`config.mk`:
```
export PLATFORM = asap7
export DESIGN_NAME = ptch_pid
export DESIGN_NICKNAME = d
export VERILOG_FILES = /design/src/rtl/ptch_pid.sv
export SDC_FILE = /design/constraint.sdc
export NUM_CORES = 1
export LEC_CHECK = 0
export ABC_AREA = 1
export BUFFER_PORTS_ARGS = -buffer_cell BUFx4_ASAP7_75t_R
export CAP_MARGIN = 5
export CELL_PAD_IN_SITES_DETAIL_PLACEMENT = 1
export CELL_PAD_IN_SITES_GLOBAL_PLACEMENT = 1
export CORE_UTILIZATION = 45
export CORNER = BC
export DETAILED_ROUTE_END_ITERATION = 8
export MAX_ROUTING_LAYER = M5
export PLACE_DENSITY = 0.83
export REMOVE_ABC_BUFFERS = 1
export SYNTH_ARGS = -nofsm -noshare
export SYNTH_HDL_FRONTEND = slang
export SYNTH_SLANG_ARGS = --single-unit
```
`constraint.sdc`:
```
# times in ps, capacitances in fF
create_clock -name clk -period 399 [get_ports clk]
set_input_delay 79.8 -clock clk [delete_from_list [all_inputs] [get_ports clk]]
set_output_delay 79.8 -clock clk [all_outputs]
set_load 0.5 [all_outputs]
```
`src/rtl/ptch_pid.sv`:
```
// Pitch PID stage: 3-cycle IDLE/TERMS/SUM pipeline producing a saturated 12-bit drive command.
// Optional soft-start output scaling is enabled with `define PID_SOFT_START_EN.
module ptch_pid #(
    parameter int P_COEFF  = 12,
    parameter int D_COEFF  = 20,
    parameter int SS_SHIFT = 10
) (
    input  logic               clk,
    input  logic               rst_n,
    input  logic               vld,
    input  logic signed [15:0] ptch,
    input  logic               pwr_up,
    input  logic               rider_off,
    output logic        [11:0] PID_cntrl,
    output logic               out_vld,
    output logic        [7:0]  ss_tmr
);
    typedef enum logic [1:0] {IDLE, TERMS, SUM} state_t;

    localparam logic signed [14:0] PC = 15'(P_COEFF);
    localparam logic signed [14:0] DC = 15'(D_COEFF);

    state_t             state_q, state_d;
    logic signed [9:0]  err_q, err_d, hist0_q, hist0_d, hist1_q, hist1_d;
    logic signed [17:0] integ_q, integ_d;
    logic signed [14:0] p_q, p_d, i_q, i_d, d_q, d_d;
    logic signed [11:0] pid_q, pid_d;
    logic               out_vld_q, out_vld_d;

    logic signed [9:0]  err_sat;
    logic signed [17:0] integ_sum, integ_new;
    logic               integ_ovf;
    logic signed [10:0] d_diff;
    logic signed [6:0]  d_sat;
    logic signed [14:0] p_calc, i_calc, d_calc;
    logic signed [15:0] sum16;
    logic signed [11:0] sat_sum, pid_out;

    assign err_sat = (ptch > 16'sd511)  ? 10'sd511 :
                     (ptch < -16'sd512) ? -10'sd512 : ptch[9:0];

    // Overflow only possible when both operands share a sign; then hold instead of wrapping.
    assign integ_sum = integ_q + {{8{err_q[9]}}, err_q};
    assign integ_ovf = (integ_q[17] == err_q[9]) && (integ_sum[17] != integ_q[17]);
    assign integ_new = integ_ovf ? integ_q : integ_sum;
    assign i_calc    = {{3{integ_new[17]}}, integ_new[17:6]};

    assign d_diff = {err_q[9], err_q} - {hist1_q[9], hist1_q};
    assign d_sat  = (d_diff > 11'sd63)  ? 7'sd63 :
                    (d_diff < -11'sd64) ? -7'sd64 : d_diff[6:0];
    assign d_calc = d_sat * DC;
    assign p_calc = err_q * PC;

    assign sum16   = {p_q[14], p_q} + {i_q[14], i_q} + {d_q[14], d_q};
    assign sat_sum = (sum16 > 16'sd2047)  ? 12'sd2047 :
                     (sum16 < -16'sd2048) ? -12'sd2048 : sum16[11:0];

`ifdef PID_SOFT_START_EN
    logic [SS_SHIFT-1:0] pre_q;
    logic [7:0]          ss_q;
    logic signed [19:0]  prod;

    always_ff @(posedge clk or negedge rst_n) begin
        if (!rst_n) begin
            pre_q <= '0;
            ss_q  <= '0;
        end else if (!pwr_up) begin
            pre_q <= '0;
            ss_q  <= '0;
        end else begin
            pre_q <= pre_q + 1'b1;
            if ((&pre_q) && (ss_q != 8'hFF)) ss_q <= ss_q + 8'd1;
        end
    end

    assign prod    = sat_sum * $signed({1'b0, ss_q});
    assign pid_out = (ss_q == 8'hFF) ? sat_sum : 12'(prod >>> 8);
    assign ss_tmr  = ss_q;
`else
    assign pid_out = sat_sum;
    assign ss_tmr  = 8'hFF;
`endif

    always_comb begin
        state_d   = state_q;
        err_d     = err_q;
        integ_d   = integ_q;
        hist0_d   = hist0_q;
        hist1_d   = hist1_q;
        p_d       = p_q;
        i_d       = i_q;
        d_d       = d_q;
        pid_d     = pid_q;
        out_vld_d = 1'b0;
        case (state_q)
            IDLE: if (vld) begin
                state_d = TERMS;
                err_d   = err_sat;
            end
            TERMS: begin
                state_d = SUM;
                // Zeroed terms make SUM produce 0 with no separate force path.
                if (!pwr_up || rider_off) begin
                    integ_d = '0;
                    hist0_d = '0;
                    hist1_d = '0;
                    p_d     = '0;
                    i_d     = '0;
                    d_d     = '0;
                end else begin
                    integ_d = integ_new;
                    hist1_d = hist0_q;
                    hist0_d = err_q;
                    p_d     = p_calc;
                    i_d     = i_calc;
                    d_d     = d_calc;
                end
            end
            SUM: begin
                state_d   = IDLE;
                pid_d     = pid_out;
                out_vld_d = 1'b1;
            end
            default: state_d = IDLE;
        endcase
    end

    always_ff @(posedge clk or negedge rst_n) begin
        if (!rst_n) begin
            state_q   <= IDLE;
            err_q     <= '0;
            integ_q   <= '0;
            hist0_q   <= '0;
            hist1_q   <= '0;
            p_q       <= '0;
            i_q       <= '0;
            d_q       <= '0;
            pid_q     <= '0;
            out_vld_q <= 1'b0;
        end else begin
            state_q   <= state_d;
            err_q     <= err_d;
            integ_q   <= integ_d;
            hist0_q   <= hist0_d;
            hist1_q   <= hist1_d;
            p_q       <= p_d;
            i_q       <= i_d;
            d_q       <= d_d;
            pid_q     <= pid_d;
            out_vld_q <= out_vld_d;
        end
    end

    assign PID_cntrl = pid_q;
    assign out_vld   = out_vld_q;
endmodule
```
==> results, run 1 <==
- In the routed design, unresolved DRC markers number 0.
- The count of nets left with antenna violations once routing finished came out at 0.
- In the synthesized netlist the dominant register cell turns out to be DFFASRHQNx1.
- The complex-gate fraction of the synthesized area is 27.6%.
- The via count is 7228.
- The clock tree from TritonCTS is done.
- The total half-perimeter wirelength after legalization and detailed placement is 1710 um.
- Global routing consumed, over all layers together, 11.6% of the routing resources.
- The vias per cell is 6.49.
- The mean post-synth cell area is 0.130 um^2.
- The clock input transition at the sequential cells of the worst setup and hold paths is 20 ps.
- The final design utilization is 54.4%.
- At the pin with the least slew margin, the transition time is 194 ps.
- The final hold violation count is 0.
- The area of the die is 294 um^2.
- The synthesized netlist contains 41 unique library cells.
- The starting density of the core is 46.1%.
- For the worst setup path, the data required time is 434 ps.
- The element type at the critical path end is a flop.
- The M3 routed wirelength is 1190 um.
- The via count of the first global-routing pass is 7042.
- The post-synthesis instance total is 796.
- The number of placed cells counting well taps is 1081.
- The type of origin of the critical path is a flop.
- The setup slack of the critical path after layout is -34.8 ps.
- The highest achievable clock rate is 2310 MHz.
- The final reports fail on setup timing.
- The relative slew slack is 39.4%.
- The category of the critical setup timing path is reg2reg.
- The multi-input combinational cell area is 61.3 um^2.
- By area, the combinational part of the netlist is dominated by compound AO/OA/AOI/OAI gates.
- In the finished design, the share of the clock period the worst path needs comes to 109%.
- The flow ran to the end, but the final reports show violations.
- In the global route stage, M2 resource usage came out at 19.7%.
- The number of buffers inserted for hold repair after clock tree synthesis is 0.
- The worst setup skew after layout is 4.52 ps.
- The congestion estimate from routability-driven global placement came to 0.632.
- For this block, wires on M2 add up to 782 um.
- Buffers placed on the I/O ports in this run total 33.
- The signal on the critical path passes through INVx2 > FAx1 > OR2x2 > FAx1 > INVx1 > OA21x2 > OA21x2 > OA21x2 > OAI22x1 > FAx1 > INVx1 > NAND2x1 > AOI22x1 > NAND2x1 > OA211x2 > AO21x1 > XOR2x2 > OR3x1 > NOR2x1 > OAI21x1 > OAI21x1.
- The largest driver fanout on the critical path is 7.
- After Yosys synthesis, full adders, half adders and majority gates account for 4.34% of the synthesized area.
- Before antenna repair, the detailed router went through 3 iterations.
- The sum of overflow across all layers after global routing is 0.
- The synthesized netlist devotes 9.54% of its cell area to XOR and XNOR gates.
- After the first detailed-routing iteration, the DRC count stood at 97.
- The maximum cell stage delay along the critical path is 48 ps.
- The path class of the lowest-slack min-delay path is reg2reg.
- The overall die width is 17.1 um.
- Setup violations remaining at the end of the flow were counted as 15.
- The maximum level of the CTS H-tree is 3.
- Sequential cells were found to cover 30.5% of the synthesized design area.
- The total power is 2340 uW.
- For this run, the post-layout net count is 1040.
- The number of max-capacitance violations reported is 0.
- The overall die height is 17.1 um.
- The global-route track usage on M4 is 1.71%.
- The routed design has 2110 um of wire.
- The leakage power figure is 0.0688 uW.
- The buffer depth of the longest clock path is 2.
- The share of synthesized registers carrying an async set or reset is 100%.
- The count of cells in the finished layout, fillers not included, comes to 1113.
- The most common cell after layout, fill and taps aside is INVx1.
- Entering global routing, the biggest net connects 84 pins.
- The later pin in the worst-skew pair is clocked with a latency of 50 ps.
- The global-route track usage on M3 is 20.4%.
- The final setup TNS is -421 ps.
- Dividing the detail-routed wire length by the instance count gives 1.89 um.
- Setup repair after global routing could not meet its margin everywhere.
- In the layout the commonest cells are INVx1, BUFx3, TIEHIx1.
- Clock tree synthesis found a total of 83 sinks.
- The region available for standard cell placement spans 224 um^2.
- The number of fillers in the final layout is 1610.
- 0 antenna diodes ended up in the layout.
- The buffer cell driving the clock tree root is BUFx4.
- The site row count is 55.
- The busiest layer in global routing is M3.
- The number of buffers inserted during clock tree synthesis is 9.
- The total power divided by cell area is 19300 nW/um^2.
- Compared with the post-synthesis result, the final layout area differs by 18.1%.
- The synthesized netlist occupies a cell area of 103 um^2.
- The peak supply drop is 5760 uV.
- The wire length on M4 is 116 um.
- Across the whole layout, storage elements account for 31.5 um^2.
- The post-placement worst setup slack is -36.3 ps.
- The number of pins with negative max-slew slack in the final report came to 0.
- The worst path in the final design needs a cycle of 434 ps, including I/O delays and setup.
- The synthesized-area fraction occupied by and/or/nand/nor cells is 17.9%.
- The first global-routing pass estimated 3450 um of wire.
- The slowest cell on the critical path is DFFASRHQNx1.
- The number of top-level pins is 42.
- The post-route netlist has 28.3% of its cells at a drive strength greater than 1.
- After synthesis the netlist holds a flip-flop and latch count of 83.
- The arrival time of the worst setup path is 469 ps.
- The count of yosys warnings during synthesis is 1.
## synthesized netlist by cell type, types with 2 or more instances
cell | count | area [um^2]
INVx1 | 143 | 6.25
OAI21x1 | 85 | 9.91
DFFASRHQNx1 | 83 | 31.5
NOR2x1 | 63 | 5.51
NAND2x1 | 56 | 4.90
AO21x1 | 47 | 4.11
AOI21x1 | 45 | 5.25
XOR2x2 | 44 | 7.06
AO22x1 | 31 | 4.07
BUFx2 | 29 | 2.11
NAND3x1 | 21 | 3.37
OA21x2 | 21 | 2.14
FAx1 | 20 | 4.08
AND2x2 | 16 | 1.40
XNOR2x2 | 13 | 2.08
OAI22x1 | 9 | 1.31
OR2x2 | 9 | 0.787
AO32x1 | 8 | 0.933
AND3x1 | 6 | 0.525
NOR2x2 | 6 | 0.875
BUFx3 | 4 | 0.350
INVx3 | 4 | 0.292
BUFx4f | 3 | 0.350
BUFx6f | 3 | 0.437
INVx4 | 3 | 0.262
MAJx2 | 3 | 0.394
XNOR2x1 | 3 | 0.525
AO221x1 | 2 | 0.292
AOI22x1 | 2 | 0.292
NAND2x2 | 2 | 0.292
OR3x1 | 2 | 0.175
## state kept, by name (all words and copies together), names as in the netlist
| register | count |
|---|---|
| integ_q | 17 |
| PID_cntrl | 12 |
| p_q | 11 |
| d_q | 10 |
| err_q | 10 |
| hist1_q | 10 |
| hist0_q | 9 |
| state_q | 2 |
| i_q | 1 |
| out_vld | 1 |
## area by class of cell
cell class                      count  share of cell area [%]
Tap cell                          110                    2.63
Multi-Input combinational cell    520                    50.3
Sequential cell                    83                    25.8
Timing Repair Buffer              142                    10.8
Inverter                          152                    5.78
Tie cell                           91                    3.27
Clock inverter                      5                   0.371
Clock buffer                       10                   0.946
## critical path, delay by kind of cell (launching register included)
kind	cells	cell delay (ps)
AOI/OAI and AO/OA	9	160
xor gates and xnor gates	1	20
adders and majority gates	3	77
buffers and inverters	3	38
DFF	1	48
and+or+nand+nor	5	72
## layer usage
layer  up-vias  share of wire (%)
M3         261                 56
M7           -                  0
M4          17                5.5
M5           0                1.0
M2        4133                 37
M6           0                  0
M1        2817                  -
## stage by stage
stage,area (um^2),hold slack (ps)
2_1_floorplan,104,36.4
5_1_grt,122,40.1
6_report,122,39.6
3_5_place_dp,119,40.2
3_3_place_gp,119,40.4
4_1_cts,121,39.7
## report_power, final
group	leakage, uW	total, uW	internal (uW)	switching (uW)
logic	0.0587	1740	819	921
registers	0.00881	405	347	57.8
clock network	0.00126	197	79.4	118
total	0.0688	2340	1250	1100
## repair_timing
action | 4_1_cts | 5_1_grt
pin swaps | 15 | 12
setup buffers | 8 | 9
gates resized for setup | 2 | 2
setup endpoints to repair | 15 | 16
endpoints found under the hold margin | 0 | 0
gates cloned | 0 | 0
## cell families (layout without fill, tap and decap cells)
logic type,count (synthesis),count (layout)
AO/OA/AOI/OAI,251,251
XOR/XNOR,61,61
adder cells (fa/ha/maj),23,23
buffers and inverters,192,309
flip-flops,83,83
other,1,91
AND/OR/NAND/NOR,185,185
## final timing paths
path                       startpoint            to  slack [ps]  cells after the start
setup reg to reg           integ_q[9]  PID_cntrl[4]         -35                     21
hold reg to reg            hist0_q[8]    hist1_q[8]          40                      1
setup / recovery           integ_q[9]  PID_cntrl[4]         -35                     21
hold / removal             hist0_q[8]    hist1_q[8]          40                      1
min in group asynchronous       rst_n       out_vld          46                      1
max in group asynchronous       rst_n    integ_q[2]         293                      1
Note: power is estimated with default switching activity, not from simulation.
==> inputs of run 2 (changes only) <==
- CORE_UTILIZATION: 45 -> 25
- PLACE_DENSITY: 0.83 -> 0.54
- RECOVER_POWER: not set -> 50
==> run 2 against run 1 <==
Worst setup slack better by 8.6 ps. The run ends with slew limit, setup timing unresolved. Sequential power about the same. Cell count up 3.4%. Power up 0.38%. Wire length up 6.6%. Critical path depth unchanged.
==> results, run 2 (synthesis results as in run 1) <==
- The number of buffers inserted during clock tree synthesis is 9 (unchanged).
- The buffers plus inverters on the worst setup path came to 3 (unchanged).
- The number of top-level pins is 42 (unchanged).
- The root buffer cell chosen for the clock tree is BUFx4.
- The dominant delay contributor by cell family on the critical path is compound AO/OA/AOI/OAI gates.
- The routed wirelength normalized by instance count is 1.95 um (+3.1%).
- The number of antenna cells inserted was 0 (unchanged).
- The wire length on M4 is 78 um (-33%).
- The proportion of layout cells with a drive suffix above 1 is 28.5% (+0.20 points).
- The routability congestion estimate came to 0.579 (-8.3%).
- The total power divided by cell area is 19100 nW/um^2 (-0.53%).
- The worst setup path is captured at a flop.
- The initial detailed-routing violation count is 131 (+35%).
- The number of pins with negative max-slew slack in the final report was 23 (+23).
- In this run the worst setup path begins at d_q[3].
- The number of iterations in the first detailed-routing pass is 3 (unchanged).
- The slowest cell on the critical path is DFFASRHQNx1.
- The clock input transition at the sequential cells of the worst setup and hold paths came to 21 ps (about the same).
- Ranked by flip-flop count, first place goes to integ_q.
- The number of buffers inserted for hold repair after clock tree synthesis came to 0 (unchanged).
- The first-pass GRT wire length was 3630 um (+5.2%).
- The starting density of the core came to 25.5% (-21 points).
- The min-delay analysis places its worst path in the category reg2reg.
- The final-report setup violation count is 14 (-1).
- The leakage power figure is 0.0686 uW (-0.31%).
- The sum of overflow across all layers after global routing was 0 (unchanged).
- Traced cell by cell, the critical path runs through INVx1 > FAx1 > OR2x2 > FAx1 > INVx1 > OA21x2 > OA21x2 > OA21x2 > OAI22x1 > FAx1 > INVx1 > NAND2x1 > AOI22x1 > NAND2x1 > OA211x2 > AO21x1 > XOR2x2 > OR3x1 > NOR2x1 > OAI21x1 > OAI21x1.
- The flow ran to the end, but the final reports show violations.
- The total power is 2350 uW (+0.38%).
- The peak supply drop is 4390 uV (-24%).
- The final hold violation count is 0 (unchanged).
- The total routing usage reported by global routing came to 7.43% (-4.2 points).
- The overall die width is 22.3 um (+30%).
- The worst setup path is of the reg2reg kind.
- The overall routed net length is 2250 um (+6.6%).
- The setup slack of the critical path after layout is -26.2 ps (+8.63 ps).
- The vias per cell is 6.10 (-6.1%).
- The transition time at the pin with the least slew margin is 326 ps (+132 ps).
- The maximum cell stage delay along the critical path is 46 ps (-3 ps).
- The worst setup skew after layout came to 3.93 ps (-0.596 ps).
- The worst-skew pair later-pin latency is 50 ps (about the same).
- The total half-perimeter wirelength after legalization and detailed placement was 1810 um (+5.9%).
- From synthesis to final layout, the design area changed by 19.1%.
- The highest achievable clock rate is 2350 MHz (+2.0%).
- The data required time at the worst endpoint was 436 ps (+2 ps).
- The final worst-path cycle share came to 107% (-2.2 points).
- The checks that failed: slew limit, setup timing.
- The wire length on M2 is 990 um (+27%).
- Setup repair after global routing could not meet its margin everywhere.
- The via count of the first global-routing pass is 6951 (-1.3%).
- The relative slew slack came to -1.88% (-41 points).
- The final setup TNS is -285 ps (+136 ps).
- The most common cell after layout, fill and taps aside is INVx1.
- The arrival time of the worst setup path was 462 ps (-7 ps).
- The site row count is 74 (+35%).
- The M3 routed wirelength came to 1150 um (-3.0%).
- The number of placed cells counting well taps was 1120 (+3.6%).
- The largest driver fanout on the critical path is 7 (unchanged).
- The type of origin of the critical path is a flop.
- The number of clock sinks seen by CTS is 83 (unchanged).
- The clock tree from TritonCTS is done.
- The area inside the core boundary is 405 um^2 (+81%).
- The time the final worst path needs with I/O delays and setup came to 425 ps (-8.63 ps).
- The library cells used most frequently in the layout, excluding fill and tap cells, are INVx1, BUFx3, TIEHIx1.
- The overall die height is 22.3 um (+30%).
- The maximum number of pins on one net before global-route repair is 84 (unchanged).
- The number of flip-flops in the largest register is 17 (unchanged).
- The final design utilization was 30.4% (-24 points).
- The final layout net count is 1039 (-0.096%).
- The startpoint of the worst register-to-register path is d_q[3].
- The final standard cell count with taps included and fillers excluded is 1151 (+3.4%).
- The via count was 7020 (-2.9%).
- The count of input and output buffers is 33 (unchanged).
- The area of the die is 498 um^2 (+69%).
- The maximum level of the CTS H-tree is 3 (unchanged).
- The post-route antenna net violation count is 0 (unchanged).
- The number of max-capacitance violations reported is 0 (unchanged).
- The count of unresolved DRC violations after routing came to 0 (unchanged).
- The buffer depth of the longest clock path is 2 (unchanged).
- The top layer used by detailed routing is M5.
- The startpoint identified for the worst hold timing path is hist0_q[8].
run 2: cell count changes in the layout (fill, tap and decap cells not counted):
cell / previous run / this run
NAND2x1: 56 / 55
INVx5: 2 / 1
BUFx4: 42 / 41
INVx4: 5 / 6
BUFx2: 0 / 2
NAND2x2: 2 / 3
BUFx6f: 5 / 4
NOR2x2: 6 / 7
NOR2x1: 63 / 62
run 2: layout make-up:
class                      count  area (um^2)
clock buffer                  11         1.22
timing repair buffer         141         13.0
tie                           91         3.98
inverter                     152         7.04
fill                        2303          282
sequential                    83         31.5
clock inverter                 5        0.437
multi-input combinational    520         61.4
tap                          148         4.32
run 2: worst paths after layout:
path                                      to  slack, ps  cells past startpoint
worst max-delay path            PID_cntrl[2]        -26                     21
min in group asynchronous            out_vld         75                      1
worst max register to register  PID_cntrl[2]        -26                     21
max in group asynchronous         hist1_q[5]        243                      1
worst min register to register    hist1_q[8]         37                      1
worst min-delay path              hist1_q[8]         37                      1
run 2: metal layers:
layer  track usage [%]  up-vias
M1                   -     2818
M2                13.4     4031
M3                11.9      153
M4                1.36       18
M5               0.890        0
M6                   -        0
M7                   -        -
run 2: report_power, final:
group	total [uW]	internal (uW)	switching [uW]	leakage (uW)
clock	202	82.0	120	0.00128
combinational	1750	824	921	0.0585
sequential	405	348	57.4	0.00881
total	2350	1250	1100	0.0686
run 2: timing repair:
item | CTS | global route
endpoints found under the hold margin | 0 | 0
setup endpoints to repair | 16 | 17
gates resized for setup | 3 | 4
pin swaps | 27 | 13
setup buffers | 9 | 7
run 2: through the flow:
stage | hold WS (ps) | area, um^2 | setup slack (ps)
after global placement | 40.5 | 120 | -30.2
after detailed placement | 40.6 | 120 | -34.4
final | 36.7 | 123 | -26.2
after global routing | 38.6 | 123 | -42.2
after floorplan | 36.4 | 104 | -107
after CTS | 36.9 | 122 | -27.4
